The PDK used here is IHP SG13G2 with a modified .lib file: the timing, capacitance and power values were changed, while the .lef, .gds and wire RC files are unchanged. All results below are for the modified .lib, and differ from what the original PDK gives.

==> src/rtl/dds_sweep_ctrl.sv <==
// DDS frequency-sweep sequencer: steps the accumulator tuning word from a start word to a stop word, holding each word for a programmable dwell.
// Optional macro SWEEP_BIDIR_EN selects a triangular (up then down) sweep instead of the default up-only sweep.
module dds_sweep_ctrl #(
    parameter int FTW_W   = 13,
    parameter int DWELL_W = 16
) (
    input  logic               CLK,
    input  logic               RSTn,
    input  logic               Start,
    input  logic               Abort,
    input  logic               Loop_En,
    input  logic [FTW_W-1:0]   Start_FTW,
    input  logic [FTW_W-1:0]   Stop_FTW,
    input  logic [FTW_W-1:0]   Step_FTW,
    input  logic [DWELL_W-1:0] Dwell,
    output logic [FTW_W-1:0]   FTW_Out,
    output logic               Phase_Clr,
    output logic               Busy,
    output logic               Done,
    output logic               Cfg_Err
);

    typedef enum logic [1:0] {S_IDLE, S_SWEEP, S_DONE} state_t;

    state_t             state, state_nxt;
    logic [FTW_W-1:0]   start_q, stop_q, step_q;
    logic [FTW_W-1:0]   start_nxt, stop_nxt, step_nxt;
    logic [DWELL_W-1:0] dwell_q, dwell_nxt, cnt_q, cnt_nxt;
    logic               loop_q, loop_nxt;
    logic [FTW_W-1:0]   ftw_nxt;
    logic               phase_nxt, busy_nxt, done_nxt, err_nxt;
    logic               period_end;

    // Sums carry one extra bit so a step past an all-ones stop word never wraps.
    logic [FTW_W:0] up_sum;
    assign up_sum = {1'b0, FTW_Out} + {1'b0, step_q};

`ifdef SWEEP_BIDIR_EN
    logic           dir_down, dir_nxt;
    logic [FTW_W:0] lo_sum;
    assign lo_sum = {1'b0, start_q} + {1'b0, step_q};
`endif

    // NOTE: every variable gets a default before the case so no path leaves one unassigned and infers a latch.
    always_comb begin
        state_nxt  = state;
        start_nxt  = start_q;
        stop_nxt   = stop_q;
        step_nxt   = step_q;
        dwell_nxt  = dwell_q;
        loop_nxt   = loop_q;
        cnt_nxt    = cnt_q;
        ftw_nxt    = FTW_Out;
        phase_nxt  = 1'b0;
        busy_nxt   = Busy;
        done_nxt   = 1'b0;
        err_nxt    = 1'b0;
        period_end = 1'b0;
`ifdef SWEEP_BIDIR_EN
        dir_nxt    = dir_down;
`endif
        case (state)
            S_IDLE: begin
                if (Start && !Abort) begin
                    if (Step_FTW != '0 && Start_FTW <= Stop_FTW) begin
                        start_nxt = Start_FTW;
                        stop_nxt  = Stop_FTW;
                        step_nxt  = Step_FTW;
                        dwell_nxt = Dwell;
                        loop_nxt  = Loop_En;
                        cnt_nxt   = '0;
                        ftw_nxt   = Start_FTW;
                        phase_nxt = 1'b1;
                        busy_nxt  = 1'b1;
                        state_nxt = S_SWEEP;
`ifdef SWEEP_BIDIR_EN
                        dir_nxt   = 1'b0;
`endif
                    end else begin
                        err_nxt = 1'b1;
                    end
                end
            end
            S_SWEEP: begin
                if (Abort) begin
                    state_nxt = S_IDLE;
                    busy_nxt  = 1'b0;
                    ftw_nxt   = '0;
                    cnt_nxt   = '0;
                end else if (cnt_q == dwell_q) begin
                    cnt_nxt = '0;
`ifdef SWEEP_BIDIR_EN
                    if (!dir_down) begin
                        if (up_sum <= {1'b0, stop_q}) begin
                            ftw_nxt = up_sum[FTW_W-1:0];
                        end else if ({1'b0, FTW_Out} >= lo_sum) begin
                            dir_nxt = 1'b1;
                            ftw_nxt = FTW_Out - step_q;
                        end else begin
                            period_end = 1'b1;
                        end
                    end else if ({1'b0, FTW_Out} < lo_sum) begin
                        period_end = 1'b1;
                    end else begin
                        ftw_nxt = FTW_Out - step_q;
                    end
`else
                    if (up_sum <= {1'b0, stop_q}) begin
                        ftw_nxt = up_sum[FTW_W-1:0];
                    end else begin
                        period_end = 1'b1;
                    end
`endif
                    if (period_end) begin
                        if (loop_q) begin
                            ftw_nxt   = start_q;
                            phase_nxt = 1'b1;
`ifdef SWEEP_BIDIR_EN
                            dir_nxt   = 1'b0;
`endif
                        end else begin
                            state_nxt = S_DONE;
                            busy_nxt  = 1'b0;
                            done_nxt  = 1'b1;
                        end
                    end
                end else begin
                    cnt_nxt = cnt_q + 1'b1;
                end
            end
            S_DONE: state_nxt = S_IDLE;
            default: begin
                state_nxt = S_IDLE;
                busy_nxt  = 1'b0;
            end
        endcase
    end

    // NOTE: sequential state uses non-blocking assignments so every register samples pre-edge values.
    always_ff @(posedge CLK) begin
        if (!RSTn) begin
            state     <= S_IDLE;
            start_q   <= '0;
            stop_q    <= '0;
            step_q    <= '0;
            dwell_q   <= '0;
            loop_q    <= 1'b0;
            cnt_q     <= '0;
            FTW_Out   <= '0;
            Phase_Clr <= 1'b0;
            Busy      <= 1'b0;
            Done      <= 1'b0;
            Cfg_Err   <= 1'b0;
        end else begin
            state     <= state_nxt;
            start_q   <= start_nxt;
            stop_q    <= stop_nxt;
            step_q    <= step_nxt;
            dwell_q   <= dwell_nxt;
            loop_q    <= loop_nxt;
            cnt_q     <= cnt_nxt;
            FTW_Out   <= ftw_nxt;
            Phase_Clr <= phase_nxt;
            Busy      <= busy_nxt;
            Done      <= done_nxt;
            Cfg_Err   <= err_nxt;
        end
    end

`ifdef SWEEP_BIDIR_EN
    always_ff @(posedge CLK) begin
        if (!RSTn) dir_down <= 1'b0;
        else       dir_down <= dir_nxt;
    end
`endif

endmodule

==> config.mk <==
export PLATFORM = ihp-sg13g2
export DESIGN_NAME = dds_sweep_ctrl
export DESIGN_NICKNAME = d
export VERILOG_FILES = /design/src/rtl/dds_sweep_ctrl.sv
export SDC_FILE = /design/constraint.sdc
export NUM_CORES = 1
export LEC_CHECK = 0
export BUFFER_PORTS_ARGS = -buffer_cell sg13g2_buf_2
export CORE_ASPECT_RATIO = 1.75
export CORE_UTILIZATION = 33
export CTS_CLUSTER_SIZE = 7
export DETAILED_ROUTE_END_ITERATION = 8
export GPL_TIMING_DRIVEN = 0
export LIB_FILES = /design/modified/sg13g2_stdcell_typ_1p20V_25C.lib
export PLACE_DENSITY = 0.47
export SLEW_MARGIN = 0
export SYNTH_ARGS = -nofsm -noshare
export SYNTH_HDL_FRONTEND = slang
export SYNTH_SLANG_ARGS = --single-unit
==> constraint.sdc <==
create_clock -name CLK -period 4.2 [get_ports CLK]
set_clock_uncertainty 0.1 [all_clocks]
set_input_delay 0.21 -clock CLK [delete_from_list [all_inputs] [get_ports CLK]]
set_output_delay 0.21 -clock CLK [all_outputs]
set_load 0.03 [all_outputs]
==> ihp-sg13g2_excerpts/config.mk <==
# Some lines of ihp-sg13g2/config.mk
# The design's config.mk overrides what is set with ?=.
export DONT_USE_CELLS += \
sg13g2_lgcp_1 \
sg13g2_sighold \
sg13g2_slgcp_1 \
sg13g2_dfrbp_2
export CORE_MARGIN ?= 17.5
export PLACE_DENSITY ?= 0.65
export MIN_ROUTING_LAYER    ?= Metal2
export MAX_ROUTING_LAYER    ?= Metal5
==> ihp-sg13g2_excerpts/tech.lef <==
# Some lines of ihp-sg13g2/lef/sg13g2_tech.lef
LAYER Metal1
  TYPE ROUTING ;
  DIRECTION HORIZONTAL ;
  PITCH 0.42 ;
  WIDTH 0.16 ;
END Metal1
LAYER Metal2
  TYPE ROUTING ;
  DIRECTION VERTICAL ;
  PITCH 0.48 ;
  WIDTH 0.20 ;
END Metal2
LAYER Metal3
  TYPE ROUTING ;
  DIRECTION HORIZONTAL ;
  PITCH 0.42 ;
  WIDTH 0.20 ;
END Metal3
LAYER Metal4
  TYPE ROUTING ;
  DIRECTION VERTICAL ;
  PITCH 0.48 ;
  WIDTH 0.20 ;
END Metal4
LAYER Metal5
  TYPE ROUTING ;
  DIRECTION HORIZONTAL ;
  PITCH 0.42 ;
  WIDTH 0.20 ;
END Metal5
# Some lines of ihp-sg13g2/lef/sg13g2_stdcell.lef
SITE CoreSite
  CLASS CORE ;
  SIZE 0.48 BY 3.78 ;
END CoreSite
==> ihp-sg13g2_excerpts/setRC.tcl <==
# Some lines of ihp-sg13g2/setRC.tcl
# Resistance in kohm and capacitance in pF, per um of wire. Final timing uses extracted values instead.
set_layer_rc -layer Metal2 -resistance 2.53519E-03 -capacitance 1.69121E-04
set_layer_rc -layer Metal3 -resistance 1.54329E-03 -capacitance 1.82832E-04
set_layer_rc -layer Metal4 -resistance 6.31424E-04 -capacitance 1.66454E-04
set_layer_rc -layer Metal5 -resistance 6.84051E-04 -capacitance 8.57431E-05
set_wire_rc -signal -resistance 2.07259E-03 -capacitance 1.73072E-04
set_wire_rc -clock -resistance 2.48603E-03 -capacitance 1.44812E-04
==> ihp-sg13g2_excerpts/modified/cells.lib <==
/* modified .lib (not the original values) */
/* Excerpt of the modified library that the flow read. Cells: for some kinds of gate, the type with
   the most instances after synthesis of the first run. It also covers part of the worst setup path
   after synthesis of the first run. Some of that path's arcs have their delay table, with only the
   index points near the path's slews and loads. Of an arc's conditions, only those that set its
   delay on the path are kept. The other tables are samples, cut to their first index points. Other
   cells, attributes and tables are omitted. */
/* /design/modified/sg13g2_stdcell_typ_1p20V_25C.lib (modified) */
library (sg13g2_stdcell_typ_1p20V_25C) {
  delay_model : table_lookup;
  capacitive_load_unit (1,pf);
  leakage_power_unit : "1pW";
  time_unit : "1ns";
  voltage_unit : "1V";
  nom_voltage : 1.2;
  power_lut_template (POWER_7x7ds1) {
    variable_1 : input_transition_time;
    variable_2 : total_output_net_capacitance;
  }
  lu_table_template (TIMING_DELAY_7x7ds1) {
    variable_1 : input_net_transition;
    variable_2 : total_output_net_capacitance;
  }
  power_lut_template (passive_POWER_7x1ds1) {
    variable_1 : input_transition_time;
  }
  cell (sg13g2_a21oi_1) {
    area : 9.072;
    cell_leakage_power : 152.254;
    pin (Y) {
      direction : "output";
      function : "!((A1*A2)+B1)";
      max_capacitance : 0.3;
      internal_power () {
        related_pin : "B1";
        rise_power (POWER_7x7ds1) {
          index_1 ("0.0186, 0.0966");
          index_2 ("0.001, 0.0234");
          values ( \
            "0.00209454, 0.00251245", \
            "0.00203902, 0.00228001" \
          );
        }
      }
    }
    pin (A1) {
      direction : "input";
      capacitance : 0.00424963;
      rise_capacitance : 0.00421015;
      fall_capacitance : 0.00428911;
    }
    pin (A2) {
      direction : "input";
      capacitance : 0.00429978;
      rise_capacitance : 0.00436511;
      fall_capacitance : 0.00423446;
    }
    pin (B1) {
      direction : "input";
      capacitance : 0.00405839;
      rise_capacitance : 0.00415781;
      fall_capacitance : 0.00395898;
    }
  }
  cell (sg13g2_a221oi_1) {
    area : 14.5152;
    pin (Y) {
      direction : "output";
      function : "!((A1*A2)+(B1*B2)+C1)";
      max_capacitance : 0.3;
      timing () {
        related_pin : "C1";
        timing_sense : negative_unate;
        timing_type : combinational;
        when : "(!A1 * !A2 * B1 * !B2)";
        cell_rise (TIMING_DELAY_7x7ds1) {
          index_1 ("0.0186, 0.0966");
          index_2 ("0.001, 0.0234, 0.039");
          values ( \
            "0.0553602, 0.207375, 0.310944", \
            "0.0812024, 0.236764, 0.340786" \
          );
        }
      }
    }
    pin (A1) {
      direction : "input";
      capacitance : 0.00418284;
      rise_capacitance : 0.00414716;
      fall_capacitance : 0.00421851;
    }
    pin (A2) {
      direction : "input";
      capacitance : 0.00423348;
      rise_capacitance : 0.00430157;
      fall_capacitance : 0.00416541;
    }
    pin (B1) {
      direction : "input";
      capacitance : 0.00412359;
      rise_capacitance : 0.00411186;
      fall_capacitance : 0.00413532;
    }
    pin (B2) {
      direction : "input";
      capacitance : 0.00425903;
      rise_capacitance : 0.0043502;
      fall_capacitance : 0.00416788;
    }
    pin (C1) {
      direction : "input";
      capacitance : 0.00402682;
      rise_capacitance : 0.00413605;
      fall_capacitance : 0.00391759;
    }
  }
  cell (sg13g2_and2_1) {
    area : 9.072;
    cell_leakage_power : 254.579;
    pin (X) {
      direction : "output";
      function : "(A*B)";
      max_capacitance : 0.3;
      timing () {
        related_pin : "A";
        timing_sense : positive_unate;
        timing_type : combinational;
        cell_rise (TIMING_DELAY_7x7ds1) {
          index_1 ("0.0186, 0.0966");
          index_2 ("0.001, 0.0234, 0.039");
          values ( \
            "0.0755791, 0.153993, 0.203815", \
            "0.112275, 0.191799, 0.241534" \
          );
        }
      }
    }
    pin (A) {
      direction : "input";
      capacitance : 0.00340703;
      rise_capacitance : 0.00340946;
      fall_capacitance : 0.00340459;
    }
    pin (B) {
      direction : "input";
      capacitance : 0.0033984;
      rise_capacitance : 0.00346993;
      fall_capacitance : 0.00332687;
    }
  }
  cell (sg13g2_buf_1) {
    area : 7.2576;
    cell_leakage_power : 272.483;
    pin (X) {
      direction : "output";
      function : "A";
      max_capacitance : 0.3;
    }
    pin (A) {
      direction : "input";
      capacitance : 0.00319138;
      rise_capacitance : 0.00323275;
      fall_capacitance : 0.00315001;
    }
  }
  cell (sg13g2_buf_16) {
    area : 45.36;
    pin (X) {
      direction : "output";
      function : "A";
      max_capacitance : 4.8;
      timing () {
        related_pin : "A";
        timing_sense : positive_unate;
        timing_type : combinational;
        cell_rise (TIMING_DELAY_7x7ds1) {
          index_1 ("0.0186, 0.0966, 0.174");
          index_2 ("0.001, 0.3744");
          values ( \
            "0.0498129, 0.115648", \
            "0.0833129, 0.150211", \
            "0.105043, 0.173735" \
          );
        }
      }
    }
    pin (A) {
      direction : "input";
      capacitance : 0.0240404;
      rise_capacitance : 0.0244435;
      fall_capacitance : 0.0236372;
    }
  }
  cell (sg13g2_dfrbpq_1) {
    area : 48.9888;
    cell_leakage_power : 668.776;
    pin (Q) {
      direction : "output";
      function : "IQ";
      max_capacitance : 0.3;
      timing () {
        related_pin : "CLK";
        timing_sense : non_unate;
        timing_type : rising_edge;
        cell_rise (TIMING_DELAY_7x7ds1) {
          index_1 ("0.0186, 0.0966, 0.174");
          index_2 ("0.039, 0.0648");
          values ( \
            "0.397308, 0.505113", \
            "0.454701, 0.561969", \
            "0.493007, 0.600258" \
          );
        }
      }
    }
    pin (CLK) {
      direction : "input";
      capacitance : 0.00398834;
      rise_capacitance : 0.00427586;
      fall_capacitance : 0.00365289;
      internal_power () {
        rise_power (passive_POWER_7x1ds1) {
          index_1 ("0.0186, 0.0966, 0.174");
          values ( \
            "0.0149132, 0.0143917, 0.0144273" \
          );
        }
      }
    }
    pin (D) {
      direction : "input";
      capacitance : 0.00204425;
      rise_capacitance : 0.00202972;
      fall_capacitance : 0.0020588;
    }
    pin (RESET_B) {
      direction : "input";
      capacitance : 0.00732479;
      rise_capacitance : 0.00733909;
      fall_capacitance : 0.00731287;
    }
    ff (IQ,IQN) {
      clear : "RESET_B'";
      clocked_on : "CLK";
      next_state : "D";
    }
  }
  cell (sg13g2_inv_1) {
    area : 5.4432;
    cell_leakage_power : 113.406;
    pin (Y) {
      direction : "output";
      function : "!(A)";
      max_capacitance : 0.3;
      timing () {
        related_pin : "A";
        timing_sense : negative_unate;
        timing_type : combinational;
        cell_rise (TIMING_DELAY_7x7ds1) {
          index_1 ("0.0186, 0.0966, 0.174");
          index_2 ("0.001, 0.0234");
          values ( \
            "0.0296132, 0.122252", \
            "0.0573601, 0.183426", \
            "0.0712214, 0.231883" \
          );
        }
      }
    }
    pin (A) {
      direction : "input";
      capacitance : 0.00410045;
      rise_capacitance : 0.00417446;
      fall_capacitance : 0.00402647;
    }
  }
  cell (sg13g2_mux2_1) {
    area : 18.144;
    cell_leakage_power : 310.387;
    pin (X) {
      direction : "output";
      function : "(!S*A0)+(S*A1)";
      max_capacitance : 0.3;
      timing () {
        related_pin : "S";
        timing_sense : positive_unate;
        timing_type : combinational;
        when : "(!A0 * A1)";
        cell_rise (TIMING_DELAY_7x7ds1) {
          index_1 ("0.174, 0.3294");
          index_2 ("0.001, 0.0234, 0.039");
          values ( \
            "0.224213, 0.340613, 0.412586", \
            "0.280955, 0.401331, 0.473488" \
          );
        }
      }
    }
    pin (A0) {
      direction : "input";
      capacitance : 0.00319763;
      rise_capacitance : 0.00324646;
      fall_capacitance : 0.00314879;
    }
    pin (A1) {
      direction : "input";
      capacitance : 0.0033173;
      rise_capacitance : 0.00336594;
      fall_capacitance : 0.00326867;
    }
    pin (S) {
      direction : "input";
      capacitance : 0.00580786;
      rise_capacitance : 0.00586108;
      fall_capacitance : 0.00575463;
    }
  }
  cell (sg13g2_nand2_1) {
    area : 7.2576;
    cell_leakage_power : 117.806;
    pin (Y) {
      direction : "output";
      function : "!(A*B)";
      max_capacitance : 0.3;
      internal_power () {
        related_pin : "B";
        rise_power (POWER_7x7ds1) {
          index_1 ("0.0186, 0.0966, 0.174");
          index_2 ("0.001, 0.0234");
          values ( \
            "0.00270459, 0.00290915", \
            "0.00249308, 0.00272041", \
            "0.00265438, 0.00263491" \
          );
        }
      }
    }
    pin (A) {
      direction : "input";
      capacitance : 0.00412688;
      rise_capacitance : 0.00418653;
      fall_capacitance : 0.00406723;
    }
    pin (B) {
      direction : "input";
      capacitance : 0.00425871;
      rise_capacitance : 0.00442732;
      fall_capacitance : 0.00409009;
    }
  }
  cell (sg13g2_nand3b_1) {
    area : 12.7008;
    pin (Y) {
      direction : "output";
      function : "!(!A_N*B*C)";
      max_capacitance : 0.3;
      timing () {
        related_pin : "A_N";
        timing_sense : positive_unate;
        timing_type : combinational;
        cell_fall (TIMING_DELAY_7x7ds1) {
          index_1 ("0.0186, 0.0966");
          index_2 ("0.001, 0.0234, 0.039");
          values ( \
            "0.121075, 0.340351, 0.488731", \
            "0.171257, 0.390563, 0.539368" \
          );
        }
      }
    }
    pin (A_N) {
      direction : "input";
      capacitance : 0.00317826;
      rise_capacitance : 0.0032211;
      fall_capacitance : 0.0031354;
    }
    pin (B) {
      direction : "input";
      capacitance : 0.00425152;
      rise_capacitance : 0.00440267;
      fall_capacitance : 0.00410035;
    }
    pin (C) {
      direction : "input";
      capacitance : 0.00427547;
      rise_capacitance : 0.00444894;
      fall_capacitance : 0.004102;
    }
  }
  cell (sg13g2_nor2_1) {
    area : 7.2576;
    cell_leakage_power : 200.675;
    pin (Y) {
      direction : "output";
      function : "!(A+B)";
      max_capacitance : 0.3;
      timing () {
        related_pin : "A";
        timing_sense : negative_unate;
        timing_type : combinational;
        cell_rise (TIMING_DELAY_7x7ds1) {
          index_1 ("0.0186, 0.0966");
          index_2 ("0.001, 0.0234, 0.039");
          values ( \
            "0.0411089, 0.169459, 0.257442", \
            "0.0642984, 0.199959, 0.288239" \
          );
        }
      }
    }
    pin (A) {
      direction : "input";
      capacitance : 0.0040137;
      rise_capacitance : 0.00397608;
      fall_capacitance : 0.00405132;
    }
    pin (B) {
      direction : "input";
      capacitance : 0.00385316;
      rise_capacitance : 0.00395046;
      fall_capacitance : 0.00375585;
    }
  }
  cell (sg13g2_o21ai_1) {
    area : 9.072;
    cell_leakage_power : 146.902;
    pin (Y) {
      direction : "output";
      function : "!((A1+A2)*B1)";
      max_capacitance : 0.3;
      timing () {
        related_pin : "A1";
        timing_sense : negative_unate;
        timing_type : combinational;
        cell_rise (TIMING_DELAY_7x7ds1) {
          index_1 ("0.0186, 0.0966");
          index_2 ("0.001, 0.0234");
          values ( \
            "0.0962518, 0.322023", \
            "0.137302, 0.368686" \
          );
        }
      }
    }
    pin (A1) {
      direction : "input";
      capacitance : 0.00441673;
      rise_capacitance : 0.00453808;
      fall_capacitance : 0.00429539;
    }
    pin (A2) {
      direction : "input";
      capacitance : 0.00437619;
      rise_capacitance : 0.00462108;
      fall_capacitance : 0.00413129;
    }
    pin (B1) {
      direction : "input";
      capacitance : 0.00420462;
      rise_capacitance : 0.0043225;
      fall_capacitance : 0.00408673;
    }
  }
  cell (sg13g2_or3_1) {
    area : 12.7008;
    cell_leakage_power : 140.211;
    pin (X) {
      direction : "output";
      function : "(A+B+C)";
      max_capacitance : 0.3;
    }
    pin (A) {
      direction : "input";
      capacitance : 0.00334656;
      rise_capacitance : 0.0033602;
      fall_capacitance : 0.00333292;
    }
    pin (B) {
      direction : "input";
      capacitance : 0.00326064;
      rise_capacitance : 0.00330805;
      fall_capacitance : 0.00321324;
    }
    pin (C) {
      direction : "input";
      capacitance : 0.00309997;
      rise_capacitance : 0.00322421;
      fall_capacitance : 0.00297575;
    }
  }
  cell (sg13g2_or4_1) {
    area : 14.5152;
    pin (X) {
      direction : "output";
      function : "(A+B+C+D)";
      max_capacitance : 0.3;
      timing () {
        related_pin : "C";
        timing_sense : positive_unate;
        timing_type : combinational;
        cell_fall (TIMING_DELAY_7x7ds1) {
          index_1 ("0.0186, 0.0966, 0.174");
          index_2 ("0.001, 0.0234");
          values ( \
            "0.212785, 0.323683", \
            "0.245587, 0.357303", \
            "0.272936, 0.385745" \
          );
        }
      }
    }
    pin (A) {
      direction : "input";
      capacitance : 0.00333833;
      rise_capacitance : 0.00335532;
      fall_capacitance : 0.00332134;
    }
    pin (B) {
      direction : "input";
      capacitance : 0.00322132;
      rise_capacitance : 0.0032666;
      fall_capacitance : 0.00317606;
    }
    pin (C) {
      direction : "input";
      capacitance : 0.00317906;
      rise_capacitance : 0.00324483;
      fall_capacitance : 0.00311331;
    }
    pin (D) {
      direction : "input";
      capacitance : 0.00307315;
      rise_capacitance : 0.00320768;
      fall_capacitance : 0.00293863;
    }
  }
  cell (sg13g2_tiehi) {
    area : 7.2576;
    cell_leakage_power : 109.745;
    pin (L_HI) {
      direction : "output";
      function : "1";
    }
  }
  cell (sg13g2_xnor2_1) {
    area : 14.5152;
    pin (Y) {
      direction : "output";
      function : "!(A^B)";
      max_capacitance : 0.3;
      timing () {
        related_pin : "B";
        timing_sense : non_unate;
        timing_type : combinational;
        cell_rise (TIMING_DELAY_7x7ds1) {
          index_1 ("0.0966, 0.174, 0.3294");
          index_2 ("0.001, 0.0234");
          values ( \
            "0.119948, 0.343795", \
            "0.148167, 0.39829", \
            "0.186361, 0.493692" \
          );
        }
      }
    }
    pin (A) {
      direction : "input";
      capacitance : 0.00708346;
      rise_capacitance : 0.00712527;
      fall_capacitance : 0.00704164;
    }
    pin (B) {
      direction : "input";
      capacitance : 0.00641127;
      rise_capacitance : 0.00643811;
      fall_capacitance : 0.00638443;
    }
  }
  cell (sg13g2_xor2_1) {
    area : 14.5152;
    cell_leakage_power : 306.796;
    pin (X) {
      direction : "output";
      function : "(A^B)";
      max_capacitance : 0.3;
    }
    pin (A) {
      direction : "input";
      capacitance : 0.00723904;
      rise_capacitance : 0.0073252;
      fall_capacitance : 0.00715287;
    }
    pin (B) {
      direction : "input";
      capacitance : 0.00647087;
      rise_capacitance : 0.00657313;
      fall_capacitance : 0.00636861;
    }
  }
}
Results with the modified .lib:
After elaboration in Yosys (flattened, before gate mapping)
Cells that the tools add are included.

Add/sub/neg operators: 2. Multiply operators: 0. Div/mod/pow operators: 0. Magnitude comparators: 2. Eq/ne operators: 8. Shift operators: 0. Muxes and demuxes: 40. Bitwise logic cells: 5. Reduce and logical (&&, ||, !) cells: 13.

Operators with widths (count): 13-bit 2-to-1 mux (7); 16-bit 2-to-1 mux (4); 16-bit case mux with 2 select lines (1); 13-bit case mux with 2 select lines (1); 1-bit 2-to-1 mux (18); 16-bit by 1-bit adder with 16-bit output (second input constant) (1); 16-bit equality test (1); 13-bit by 13-bit adder with 14-bit output (1); 14-bit by 13-bit <= comparator with 1-bit output (1); 13-bit <= comparator (1); 13-bit nonzero test (1); 2-bit 2-to-1 mux (6); 3-bit != test (second input constant) (3); 3-bit AND reduction (3); 6-bit AND reduction (1); 1-bit inverter (5); 5-bit AND reduction (1); 5-bit OR reduction (1); 2-bit != test (second input constant) (2); 2-bit case mux with 2 select lines (1); 4-bit AND reduction (1); 1-bit case mux with 3 select lines (1); 2-bit by 1-bit equality test with 1-bit output (second input constant) (1); 2-bit equality test (second input constant) (1); 5 further kinds (6).

Flip-flop bits (word level): 91. Latch bits: 0. Memory bits (writable): 0. Bits in read-only memories: 0. Bits of input ports: 60. Output and inout port bits: 17. Logic and storage cells: 82. Memories: 0.

Longest topological paths before layout
Gate-level depths: netlist of the first run.

Depth in word-level cells: 10. Depth in mapped cells: 18. Depth with buffers taken out: 12.

Worst setup path before layout of the first run
No wires, ideal clock.

Path type: register to register. Start: register FTW_Out[3]. End: register FTW_Out[0]. Library setup time: 0.187 ns. Data arrival time: 3.141 ns. Required time: 3.913 ns. Slack: 0.773 ns. Stages on the path, launching flop included: 15. Buffers on the path: 2. Period minus slack after synthesis: 3.427 ns. Cell sequence: dfrbpq_1 xnor2_1 xnor2_1 mux2_1 a221oi_1 or4_1 or4_1 a221oi_1 a221oi_1 o21ai_1 buf_4 buf_16 mux2_1 nand3b_1 a21oi_1.

Cells in the longest elaborated chain, start to end: 10. Elaborated cells between the ends (all ways): 12. Classes of those cells: add/sub (1); order compare (1); mux (10).

RTL lines: from (decl) (line 16) `output logic [FTW_W-1:0] FTW_Out,`; from (signal assigned) (line 162) `FTW_Out <= ftw_nxt;`; 13-bit by 13-bit adder with 14-bit output * (line 36) `assign up_sum = {1'b0, FTW_Out} + {1'b0, step_q};`; 14-bit by 13-bit <= comparator with 1-bit output * (line 108) `if (up_sum <= {1'b0, stop_q}) begin`; 1-bit 2-to-1 mux (line 108); 1-bit 2-to-1 mux (line 90) `end else if (cnt_q == dwell_q) begin`; 1-bit 2-to-1 mux (line 85) `if (Abort) begin`; 1-bit 2-to-1 mux (line 62) `case (state)`; 13-bit 2-to-1 mux * (line 114) `if (period_end) begin`; 13-bit 2-to-1 mux * (line 90); 13-bit 2-to-1 mux * (line 85); 13-bit case mux with 2 select lines * (line 62).

Mark *: on every way between the ends. The rest lies on a longest branch, timed or not. The select of a mux whose other input is x is not followed. A chain may end at the register's enable or synchronous reset.

Worst setup path in the final report of the first run
Start: register step_q[0]. End: register FTW_Out[5].

Cells in the longest elaborated chain, start to end: 10. Elaborated cells between the ends (all ways): 12. Classes of those cells: add/sub (1); order compare (1); mux (10).

RTL lines: from (decl) (line 26) `logic [FTW_W-1:0] start_q, stop_q, step_q;`; from (signal assigned) (line 158) `step_q <= step_nxt;`; 13-bit by 13-bit adder with 14-bit output * (line 36); 14-bit by 13-bit <= comparator with 1-bit output (line 108); 1-bit 2-to-1 mux (line 108); 1-bit 2-to-1 mux (line 90); 1-bit 2-to-1 mux (line 85); 1-bit 2-to-1 mux (line 62); 13-bit 2-to-1 mux * (line 114); 13-bit 2-to-1 mux * (line 90); 13-bit 2-to-1 mux * (line 85); 13-bit case mux with 2 select lines * (line 62).

Marks and branches as above.

The excerpt's cells in the synthesized netlist of the first run
Instances and area: nand2_1 (count 165, area 1197.5 um^2); dfrbpq_1 (count 91, area 4458.0 um^2); a21oi_1 (count 85, area 771.1 um^2); nor2_1 (count 52, area 377.4 um^2); o21ai_1 (count 49, area 444.5 um^2); xor2_1 (count 41, area 595.1 um^2); buf_1 (count 38, area 275.8 um^2); inv_1 (count 33, area 179.6 um^2); mux2_1 (count 23, area 417.3 um^2); xnor2_1 (count 23, area 333.8 um^2); a221oi_1 (count 21, area 304.8 um^2); or3_1 (count 12, area 152.4 um^2); and2_1 (count 12, area 108.9 um^2); nand3b_1 (count 6, area 76.2 um^2); or4_1 (count 4, area 58.1 um^2); buf_16 (count 2, area 90.7 um^2); tiehi (count 1, area 7.3 um^2); types not in the excerpt (15) (count 157, area 1681.3 um^2); all cells (count 815, area 11529.8 um^2).

Cell delays on the worst setup path before layout of the first run
No wires, ideal clock.

Path type: register to register. Clock arrival at the launching flip-flop: 0.0000 ns.

Arcs: dfrbpq_1 (arc CLK to Q, transitions rise to rise, input slew 0.0000 ns, fanout 6, load 0.0530 pF, arc delay 0.4420 ns, output arrival 0.4420 ns); xnor2_1 (arc A to Y, transitions rise to rise, input slew 0.3323 ns, fanout 3, load 0.0148 pF, arc delay 0.3641 ns, output arrival 0.8061 ns); xnor2_1 (arc B to Y, transitions rise to rise, input slew 0.2880 ns, fanout 3, load 0.0142 pF, arc delay 0.3482 ns, output arrival 1.1543 ns); mux2_1 (arc S to X, transitions rise to rise, input slew 0.2936 ns, fanout 1, load 0.0043 pF, arc delay 0.2855 ns, output arrival 1.4398 ns); a221oi_1 (arc A2 to Y, transitions rise to fall, input slew 0.0632 ns, fanout 2, load 0.0064 pF, arc delay 0.0902 ns, output arrival 1.5300 ns); or4_1 (arc C to X, transitions fall to fall, input slew 0.1002 ns, fanout 1, load 0.0031 pF, arc delay 0.2574 ns, output arrival 1.7874 ns); or4_1 (arc C to X, transitions fall to fall, input slew 0.0547 ns, fanout 1, load 0.0039 pF, arc delay 0.2424 ns, output arrival 2.0298 ns); a221oi_1 (arc C1 to Y, transitions fall to rise, input slew 0.0595 ns, fanout 1, load 0.0041 pF, arc delay 0.0903 ns, output arrival 2.1201 ns); a221oi_1 (arc B1 to Y, transitions rise to fall, input slew 0.1171 ns, fanout 2, load 0.0075 pF, arc delay 0.1042 ns, output arrival 2.2243 ns); o21ai_1 (arc A1 to Y, transitions fall to rise, input slew 0.0960 ns, fanout 1, load 0.0054 pF, arc delay 0.1828 ns, output arrival 2.4071 ns); buf_4 (arc A to X, transitions rise to rise, input slew 0.1470 ns, fanout 6, load 0.0538 pF, arc delay 0.1570 ns, output arrival 2.5641 ns); buf_16 (arc A to X, transitions rise to rise, input slew 0.0648 ns, fanout 10, load 0.0541 pF, arc delay 0.0791 ns, output arrival 2.6432 ns); mux2_1 (arc S to X, transitions rise to fall, input slew 0.0261 ns, fanout 1, load 0.0031 pF, arc delay 0.2429 ns, output arrival 2.8862 ns); nand3b_1 (arc A_N to Y, transitions fall to fall, input slew 0.0621 ns, fanout 1, load 0.0043 pF, arc delay 0.1812 ns, output arrival 3.0674 ns); a21oi_1 (arc A1 to Y, transitions fall to rise, input slew 0.1036 ns, fanout 1, load 0.0020 pF, arc delay 0.0731 ns, output arrival 3.1405 ns).

Data arrival time: 3.1405 ns. Required time: 3.9132 ns. Slack: 0.7727 ns.

Results with the modified .lib:
==> results.sh, run 1 <==
export IMPL_p_seq_share_pct=55.0
export IMPL_num_fill_cells=2285
export IMPL_cpLargestDelayFamily="compound AO/OA/AOI/OAI gates"
export IMPL_vias=6504
export IMPL_layout_cells_non_filler=1073
export IMPL_core_area_um2=34560
export IMPL_synth_area_um2=11530
export IMPL_grt_pass1_vias=6239
export IMPL_peakVddDrop_mv=10.87
export IMPL_maxSlewViolCount=0
export IMPL_grt_pass1_wl_um=46820
export IMPL_period_needed_ps=3963
export IMPL_drive_above_1_share_pct=11.46
export IMPL_drt_pass1_iterations=4
export IMPL_dp_hpwl_um=26690
export IMPL_io_pins=77
export IMPL_power_per_cell_area_nw_per_um2=211.3
export IMPL_maxCapViolations=0
export IMPL_maxSlewHeadroom_pct=75.41
export IMPL_cts_buffer_depth=2
export IMPL_yosys_warnings=1
export IMPL_critPathKind="reg2reg"
export IMPL_final_common_cell="nand2_1"
export IMPL_r2r_slack_ps=240
export IMPL_worstMarginPinSlew_ps=616.6
export IMPL_drtAntennaViolNets=0
export IMPL_io_buffers=76
export IMPL_cp_end_kind="flip-flop"
export IMPL_drc=0
export IMPL_violations="fanout limit"
export IMPL_min_period_over_period_pct=94.35
export IMPL_status="finished, violations left"
export IMPL_critPathSlowestCell="o21ai_1"
export IMPL_pwr_share_comb_pct=15.5
export IMPL_clk_latency_ps=310
export IMPL_viasPerCell=6.062
export IMPL_track_usage_pct=8.726
export IMPL_drv_fanout=1
export IMPL_synth_cell_types=32
export IMPL_die_h_um=282.3
export IMPL_crit_chain="buf_16, a22oi_1, o21ai_1, buf_4, a221oi_1, buf_4, buf_2, xnor2_1, nand4_1, o21ai_1, o21ai_1, a221oi_1, o21ai_1, buf_4, buf_16, buf_2, mux2_1, nand4_1, o21ai_1"
export IMPL_p_switching_mw=0.6626
export IMPL_wire_per_inst_um=29.96
export IMPL_max_freq_ghz=0.2524
export IMPL_rr_endpoint="FTW_Out[5]"
export IMPL_syn_inst=815
export IMPL_ys_seq_area_share_pct=38.66
export IMPL_antenna_found_initial=0
export IMPL_whs_endpoint="dwell_q[6]"
export IMPL_crit_required_ps=4160
export IMPL_start_util_pct=33.37
export IMPL_finalPower_mw=3.028
export IMPL_finalCoreUtilization_pct=41.47
export IMPL_rows=65
export IMPL_cts_tree="built"
export IMPL_rr_worst_depth=19
export IMPL_overflow=0
export IMPL_setup_viol=0
export IMPL_worst_path_max_fanout=8
export IMPL_critPathBufInv=7
export IMPL_dr_wl_metal3_um=11260
export IMPL_whs_path_depth=3
export IMPL_yosys_most_used_dff="dfrbpq_1"
export IMPL_n_antenna_cell=0
export IMPL_cp_data_arrival_time_ps=3920
export IMPL_grt_max_degree=17
export IMPL_ctsRootBufferMaster="buf_8"
export IMPL_drt_total_wl_um=32150
export IMPL_cts_made_buffers=17
export IMPL_clkTransAtPathRegs_ps=30
export IMPL_switching_share_pct=21.89
export IMPL_final_cell_mix="nand2_1, tiehi, dfrbpq_1"
export IMPL_cp_common_cell="o21ai_1"
export IMPL_wirelength_metal2_um=19430
export IMPL_synth_seq_cells=91
export IMPL_hold_path_class="in2reg"
export IMPL_internal_power_mw=2.363
export IMPL_htreeDepth=4
export IMPL_hp_start="Dwell[6]"
export IMPL_hold_violations=0
export IMPL_gp_congestion=0.4719
export IMPL_drt_first_iter_violations=377
export IMPL_die_x_um=176.3
export IMPL_timing_rr_start="step_q[0]"
export IMPL_nets=1130
export IMPL_grt_setup_unrepaired="false"
export IMPL_critPathLaunchType="flip-flop"
export IMPL_area_growth_pct=24.28
export IMPL_taps=0
export IMPL_leakage_nw=2464
export IMPL_dieArea_um2=49770
export IMPL_power_frac_clock_pct=29.5
export IMPL_wl_metal4_um=1440
export IMPL_cts_sinks=91
export IMPL_dp_cells=1017
export IMPL_synth_avg_cell_area_um2=14.15
export IMPL_slowest_delay_ps=330
==> cells by family (layout without fill, tap and decap cells) <==
logic type / after synthesis / in the layout / synth area share (%)
xor gates and xnor gates: 64 / 64 / 8.057
DFF: 91 / 91 / 38.66
other: 1 / 91 / 0.06295
buffers and inverters: 87 / 255 / 6.720
muxes: 23 / 23 / 3.619
and+or+nand+nor: 369 / 369 / 27.22
AOI/OAI and AO/OA: 180 / 180 / 15.65
==> cell type report <==
cell class                 count  area [um2]  area share [%]
buffer                        54       595.1           4.153
clock buffer                  17       749.3           5.229
clock inverter                 5       27.22          0.1899
inverter                      33       179.6           1.253
multi-input combinational    636        6298           43.95
sequential                    91        4463           31.15
tie                           91       660.4           4.609
timing repair buffer         146        1357           9.471
==> registers in the layout, indices dropped and copies added (netlist names) <==
signal	count
Busy	1
Cfg_Err	1
Done	1
FTW_Out	13
Phase_Clr	1
cnt_q	16
dwell_q	16
loop_q	1
start_q	13
state	2
step_q	13
stop_q	13
==> tightest hold or removal path, delay by kind of cell <==
| kind | cells | cell delay, ps |
|---|---|---|
| AOI/OAI and AO/OA | 1 | 50 |
| buffers and inverters | 1 | 50 |
| and+or+nand+nor | 1 | 60 |
==> synthesized netlist by cell type, types with 5 or more instances <==
cell type	n	area, um2
or3_1	12	152.4
a22oi_1	18	195.3
xnor2_1	23	333.8
nor4_1	18	196.0
nor3_1	18	163.3
mux2_1	23	417.3
or2_1	11	99.79
xor2_1	41	595.1
nand2b_1	13	117.9
o21ai_1	49	444.5
and4_1	5	72.58
nand3_1	20	181.4
inv_1	33	179.6
a221oi_1	21	304.8
nand4_1	16	174.2
nor2b_1	14	127.0
buf_1	38	275.8
and2_1	12	108.9
a21o_1	7	88.91
nand2_1	165	1198
dfrbpq_1	91	4458
nand3b_1	6	76.20
buf_4	8	116.1
a21oi_1	85	771.1
nor2_1	52	377.4
==> power groups by stage <==
stage | registers [mW] | clock network (mW) | logic (mW)
6_report | 1.67 | 0.894 | 0.468
5_1_grt | 1.67 | 0.947 | 0.506
4_1_cts | 1.67 | 0.913 | 0.459
3_5_place_dp | 1.68 | 0 | 0.447
3_3_place_gp | 1.68 | 0 | 0.436
2_1_floorplan | 1.68 | 0 | 0.310
==> worst max-delay path by stage <==
stage | startpoint | endpoint | slack, ps | cells after the start
2_1_floorplan | FTW_Out[3] | FTW_Out[0] | 770 | 14
3_3_place_gp | Step_FTW[0] | FTW_Out[5] | -130 | 12
3_5_place_dp | FTW_Out[1] | FTW_Out[0] | -240 | 19
4_1_cts | FTW_Out[7] | FTW_Out[0] | 6 | 19
5_1_grt | step_q[0] | FTW_Out[5] | 5 | 19
6_report | step_q[0] | FTW_Out[5] | 240 | 19
==> stage by stage <==
stage	hold slack (ps)	worst slack [ps]	instance area, um2	setup TNS (ps)
floorplan	261.8	772.7	12180	0
global placement	330.5	-128.0	12870	-627.8
detailed placement	327.4	-237.9	13130	-1085
CTS	1.548	5.579	14230	0
global route	1.005	4.510	14330	0
finish	18.39	237.3	14330	0
==> layer usage <==
metal / GRT usage [%] / share of wire [%] / vias up
Metal1: - / - / 3310
Metal2: 25.49 / 60 / 2991
Metal3: 10.78 / 35 / 199
Metal4: 0.2134 / 4.5 / 4
Metal5: 0 / 0.031 / -
==> repair_timing <==
| item | in CTS | in global routing |
|---|---|---|
| setup buffers | 7 | 11 |
| endpoints found under the setup margin | 7 | 12 |
| hold buffers | 16 | 0 |
| endpoints found under the hold margin | 16 | 0 |
| pin swaps | 5 | 15 |
| gates resized for setup | 1 | 6 |
Note: power is estimated with default switching activity, not from simulation.
==> inputs of run 2 (changes only) <==
--- a/config.mk
+++ b/config.mk
@@ -12,7 +12,9 @@
 export DETAILED_ROUTE_END_ITERATION = 8
 export GPL_TIMING_DRIVEN = 0
 export LIB_FILES = /design/modified/sg13g2_stdcell_typ_1p20V_25C.lib
+export MAX_ROUTING_LAYER = Metal4
 export PLACE_DENSITY = 0.47
+export SETUP_SLACK_MARGIN = 0.02
 export SLEW_MARGIN = 0
 export SYNTH_ARGS = -nofsm -noshare
 export SYNTH_HDL_FRONTEND = slang
Results with the modified .lib:
==> results.sh, run 2 (same netlist as run 1, synthesis figures left out) <==
export IMPL_status="finished, violations left"
export IMPL_violations="fanout limit"
export IMPL_drive_above_1_share_pct=11.45
export IMPL_overflow=0
export IMPL_pwr_share_comb_pct=15.4
export IMPL_ctsRootBufferMaster="buf_8"
export IMPL_taps=0
export IMPL_layout_cells_non_filler=1074
export IMPL_p_seq_share_pct=55.1
export IMPL_slowest_delay_ps=340
export IMPL_drv_fanout=1
export IMPL_io_pins=77
export IMPL_finalPower_mw=3.025
export IMPL_cpLargestDelayFamily="compound AO/OA/AOI/OAI gates"
export IMPL_hold_violations=0
export IMPL_wire_per_inst_um=29.97
export IMPL_dieArea_um2=49770
export IMPL_area_growth_pct=24.37
export IMPL_critPathSlowestCell="xor2_1"
export IMPL_grt_setup_unrepaired="false"
export IMPL_maxSlewViolCount=0
export IMPL_cp_data_arrival_time_ps=3890
export IMPL_htreeDepth=4
export IMPL_drt_first_iter_violations=349
export IMPL_drt_pass1_iterations=5
export IMPL_start_util_pct=33.37
export IMPL_finalCoreUtilization_pct=41.50
export IMPL_period_needed_ps=3939
export IMPL_hold_ws_ps=17.53
export IMPL_die_h_um=282.3
export IMPL_cts_tree="built"
export IMPL_gp_congestion=0.5825
export IMPL_timing_final_ws_setup_ps=260.8
export IMPL_peakVddDrop_mv=10.91
export IMPL_worst_path_max_fanout=8
export IMPL_design_area_um2=14340
export IMPL_cts_sinks=91
export IMPL_io_buffers=76
export IMPL_grt_pass1_wl_um=46990
export IMPL_grt_max_degree=17
export IMPL_antenna_found_initial=0
export IMPL_worstMarginPinSlew_ps=631.5
export IMPL_cp_end_kind="flip-flop"
export IMPL_drt_total_wl_um=32190
export IMPL_largestRegisters="cnt_q (16), dwell_q (16)"
export IMPL_drc=0
export IMPL_clk_latency_ps=320
export IMPL_critPathKind="reg2reg"
export IMPL_min_period_over_period_pct=93.79
export IMPL_cts_made_buffers=17
export IMPL_rows=65
export IMPL_hold_path_class="in2reg"
export IMPL_dp_worst_setup_slack_ps=-237.9
export IMPL_leakage_nw=2463
export IMPL_dp_hpwl_um=26690
export IMPL_max_freq_ghz=0.2539
export IMPL_vias=6531
export IMPL_final_common_cell="nand2_1"
export IMPL_dpl_cell_area_um2=13130
export IMPL_maxCapViolations=0
export IMPL_switching_share_pct=21.84
export IMPL_n_antenna_cell=0
export IMPL_track_usage_pct=12.07
export IMPL_cts_buffer_depth=2
export IMPL_final_cell_mix="nand2_1, tiehi, dfrbpq_1"
export IMPL_drtAntennaViolNets=0
export IMPL_die_x_um=176.3
export IMPL_critPathBufInv=7
export IMPL_nets=1131
export IMPL_core_area_um2=34560
export IMPL_cp_common_cell="o21ai_1"
export IMPL_p_switching_mw=0.6608
export IMPL_crit_required_ps=4150
export IMPL_viasPerCell=6.081
export IMPL_dp_cells=1017
export IMPL_clkTransAtPathRegs_ps=30
export IMPL_maxSlewHeadroom_pct=74.82
export IMPL_power_frac_clock_pct=29.5
export IMPL_critPathLaunchType="flip-flop"
export IMPL_internal_power_mw=2.362
export IMPL_tns_ps=0
export IMPL_power_per_cell_area_nw_per_um2=211.0
export IMPL_grt_pass1_vias=6277
export IMPL_crit_chain="buf_2, buf_1, xor2_1, buf_1, buf_1, o21ai_1, a22oi_1, nand4_1, o21ai_1, o21ai_1, a221oi_1, o21ai_1, buf_4, buf_16, buf_2, mux2_1, nand4_1, o21ai_1"
export IMPL_r2r_slack_ps=260
export IMPL_setup_viol=0
## run 2: cell count changes in the layout (fill, tap and decap cells not counted)
cell	previous run	this run
buf_1	84	85
buf_2	86	85
buf_4	8	9
dfrbpq_1	88	87
dfrbpq_2	3	4
nand2_1	163	164
nand2_2	2	1
## run 2: routing by layer
layer / vias up / GRT usage [%] / routed length, um
Metal5: - / - / 0
Metal4: 0 / 0.3734 / 1928
Metal3: 218 / 10.78 / 11310
Metal2: 3002 / 25.39 / 18950
Metal1: 3311 / - / -
## run 2: cell type report
cell class	instances	area (um2)
Multi-Input combinational cell	636	6294
Fill cell	2286	20210
Clock inverter	5	27.22
Sequential cell	91	4465
Timing Repair Buffer	147	1370
Clock buffer	17	749.3
Tie cell	91	660.4
Buffer	54	595.1
Inverter	33	179.6
## run 2: tightest hold or removal path: cells and delay by family
family	cells	cell delay [ps]
and+or+nand+nor	1	60
buffers and inverters	1	50
AOI/OAI and AO/OA	1	50
## run 2: power by group through the flow
| stage | registers, mW | logic [mW] | clock network (mW) |
|---|---|---|---|
| 4_1_cts | 1.67 | 0.460 | 0.913 |
| 3_5_place_dp | 1.68 | 0.447 | 0 |
| 2_1_floorplan | 1.68 | 0.310 | 0 |
| 5_1_grt | 1.67 | 0.505 | 0.947 |
| 6_report | 1.67 | 0.466 | 0.893 |
| 3_3_place_gp | 1.68 | 0.436 | 0 |
## run 2: final timing paths
check,start,to,depth (start not counted)
worst max register to register,FTW_Out[5],FTW_Out[5],18
worst max-delay path,FTW_Out[5],FTW_Out[5],18
worst min register to register,stop_q[10],stop_q[10],2
worst min-delay path,Loop_En,loop_q,3
## run 2: repair_timing
action	4_1_cts	5_1_grt
setup buffers	9	10
endpoints found under the hold margin	16	0
setup endpoints to repair	7	14
pin swaps	6	15
gates resized for setup	2	6
hold buffers	16	0
==> inputs of run 3 (changes only) <==
--- a/config.mk
+++ b/config.mk
@@ -5,6 +5,7 @@
 export SDC_FILE = /design/constraint.sdc
 export NUM_CORES = 1
 export LEC_CHECK = 0
+export ABC_AREA = 1
 export BUFFER_PORTS_ARGS = -buffer_cell sg13g2_buf_2
 export CORE_ASPECT_RATIO = 1.75
 export CORE_UTILIZATION = 33
Results with the modified .lib:
==> results.sh, run 3 <==
export IMPL_overflow=0
export IMPL_nets=1100
export IMPL_viasPerCell=5.366
export IMPL_cts_sinks=91
export IMPL_ctsHoldBuffers=0
export IMPL_die_h_um=273.8
export IMPL_min_period_over_period_pct=89.01
export IMPL_cts_buffer_depth=2
export IMPL_vias=5597
export IMPL_yosys_warnings=1
export IMPL_drive_above_1_share_pct=17.07
export IMPL_yosys_most_used_dff="dfrbpq_1"
export IMPL_grt_pass1_wl_um=41290
export IMPL_synth_most_common_cell="inv_1"
export IMPL_cts_tree="built"
export IMPL_cts_made_buffers=17
export IMPL_htreeDepth=4
export IMPL_die_x_um=171.5
export IMPL_finalCoreUtilization_pct=41.13
export IMPL_final_common_cell="inv_1"
export IMPL_drv_fanout=1
export IMPL_globalRoutemetal3Util_pct=11.10
export IMPL_critPathKind="reg2reg"
export IMPL_wire_per_inst_um=26.71
export IMPL_dp_hpwl_um=23580
export IMPL_ys_top_cells_by_count="inv_1, nor2_1, a21oi_1, dfrbpq_1, o21ai_1"
export IMPL_final_cell_mix="inv_1, nor2_1, a21oi_1"
export IMPL_worst_path_max_fanout=8
export IMPL_setup_viol=0
export IMPL_synth_top_area_cell="dfrbpq_1"
export IMPL_cp_end_kind="flip-flop"
export IMPL_cts_setup_buffers=0
export IMPL_cp_data_arrival_time_ps=3770
export IMPL_power_per_cell_area_nw_per_um2=286.8
export IMPL_clkTransAtPathRegs_ps=30
export IMPL_critPathLaunch="FTW_Out[2]"
export IMPL_grt_setup_unrepaired="false"
export IMPL_synth_avg_cell_area_um2=13.04
export IMPL_cp_common_cell="nor2b_2"
export IMPL_io_pins=77
export IMPL_status="finished, violations left"
export IMPL_grt_max_degree=17
export IMPL_synth_seq_cells=91
export IMPL_max_freq_ghz=0.2675
export IMPL_rows=62
export IMPL_grt_busiest_layer="Metal2"
export IMPL_worstMarginPinSlew_ps=456.3
export IMPL_hp_start="Abort"
export IMPL_hold_path_class="in2reg"
export IMPL_maxCapViolations=0
export IMPL_antenna_found_initial=0
export IMPL_synth_area_leaders="dfrbpq_1, nor2_1, a21oi_1, inv_1, o21ai_1"
export IMPL_ys_seq_area_share_pct=41.44
export IMPL_drt_first_iter_violations=228
export IMPL_leakage_nw=2273
export IMPL_drt_pass1_iterations=4
export IMPL_timing_rr_start="FTW_Out[2]"
export IMPL_grt_pass1_vias=5709
export IMPL_grt_metal2_usage_pct=22.45
export IMPL_crit_required_ps=4240
export IMPL_gp_congestion=0.5946
export IMPL_track_usage_pct=11.22
export IMPL_ctsRootBufferMaster="buf_8"
export IMPL_critPathSlowestCell="dfrbpq_1"
export IMPL_metal4_usage_pct=0.1388
export IMPL_dieArea_um2=46960
export IMPL_taps=0
export IMPL_drc=0
export IMPL_drt_total_wl_um=27860
export IMPL_wl_metal4_um=1065
export IMPL_cts_resized=0
export IMPL_maxSlewHeadroom_pct=81.80
export IMPL_clk_latency_ps=320
export IMPL_core_area_um2=31840
export IMPL_slowest_delay_ps=370
export IMPL_synth_cell_types=30
export IMPL_n_antenna_cell=0
export IMPL_maxSlewViolCount=0
export IMPL_area_growth_pct=21.72
export IMPL_dr_wl_metal3_um=10480
export IMPL_synth_area_um2=10760
export IMPL_start_util_pct=33.79
export IMPL_hold_violations=0
export IMPL_peakVddDrop_mv=3.405
export IMPL_syn_inst=825
export IMPL_wirelength_metal2_um=16320
export IMPL_violations="fanout limit"
export IMPL_largestRegisters="cnt_q (16), dwell_q (16)"
export IMPL_critPathLaunchType="flip-flop"
export IMPL_drtAntennaViolNets=0
export IMPL_io_buffers=75
export IMPL_tns_ps=0
export IMPL_synth_top_area_share_pct=41.44
export IMPL_period_needed_ps=3738
-- run 3: cell count changes in the layout (fill, tap and decap cells not counted), moves of 30 or more --
cell	previous run	this run
nand2_1	164	14
nor2b_1	14	47
nor2_1	52	144
inv_1	38	152
buf_1	85	55
-- run 3: through the flow --
stage | total power, mW | setup WS, ps | instance area, um2 | hold WS (ps) | instances
global placement | 2.849 | 683.7 | 12090 | 327.1 | 990
detailed placement | 2.887 | 301.8 | 12320 | 330.5 | 1021
floorplan | 2.587 | 1286 | 11410 | 190.3 | 915
CTS | 3.792 | 274.3 | 13090 | 12.60 | 1043
finish | 3.756 | 461.7 | 13090 | 21.74 | 1043
global route | 3.931 | 89.81 | 13090 | 14.03 | 1043
-- run 3: routing by layer --
layer	vias to the layer above	share of wire, %
Metal2	2432	59
Metal3	119	38
Metal1	3046	-
Metal5	-	0
Metal4	0	3.8
-- run 3: final timing paths --
path	to	slack [ps]	cells past startpoint
setup / recovery	FTW_Out[5]	460	28
hold / removal	Done	20	2
setup reg to reg	FTW_Out[5]	460	28
hold reg to reg	start_q[10]	340	2
-- run 3: kinds of logic after synthesis --
kind of cell | after synthesis | synth area share, %
other | 1 | 0.06747
buffers and inverters | 184 | 10.37
AND/OR/NAND/NOR | 334 | 28.47
flip-flops | 91 | 41.44
XOR/XNOR | 21 | 2.834
AO/OA/AOI/OAI | 194 | 16.81
-- run 3: area by class of cell --
| class | instances | area, um2 |
|---|---|---|
| inverter | 153 | 851.0 |
| clock inverter | 5 | 27.22 |
| clock buffer | 17 | 749.3 |
| fill | 2146 | 18740 |
| tie | 91 | 660.4 |
| buffer | 31 | 264.9 |
| timing repair buffer | 106 | 907.2 |
| multi-input combinational | 549 | 5176 |
| sequential | 91 | 4458 |
-- run 3: critical path, delay by kind of cell, from the launching register on --
| kind | cells | cell delay [ps] |
|---|---|---|
| flops | 1 | 370 |
| buf+inv | 6 | 880 |
| compound gates | 1 | 130 |
| simple gates | 21 | 2060 |
-- run 3: where the power goes --
part / internal [mW] / switching (mW)
clock: 0.522 / 0.371
sequential: 1.76 / 0.0541
combinational: 0.364 / 0.681
total: 2.65 / 1.11
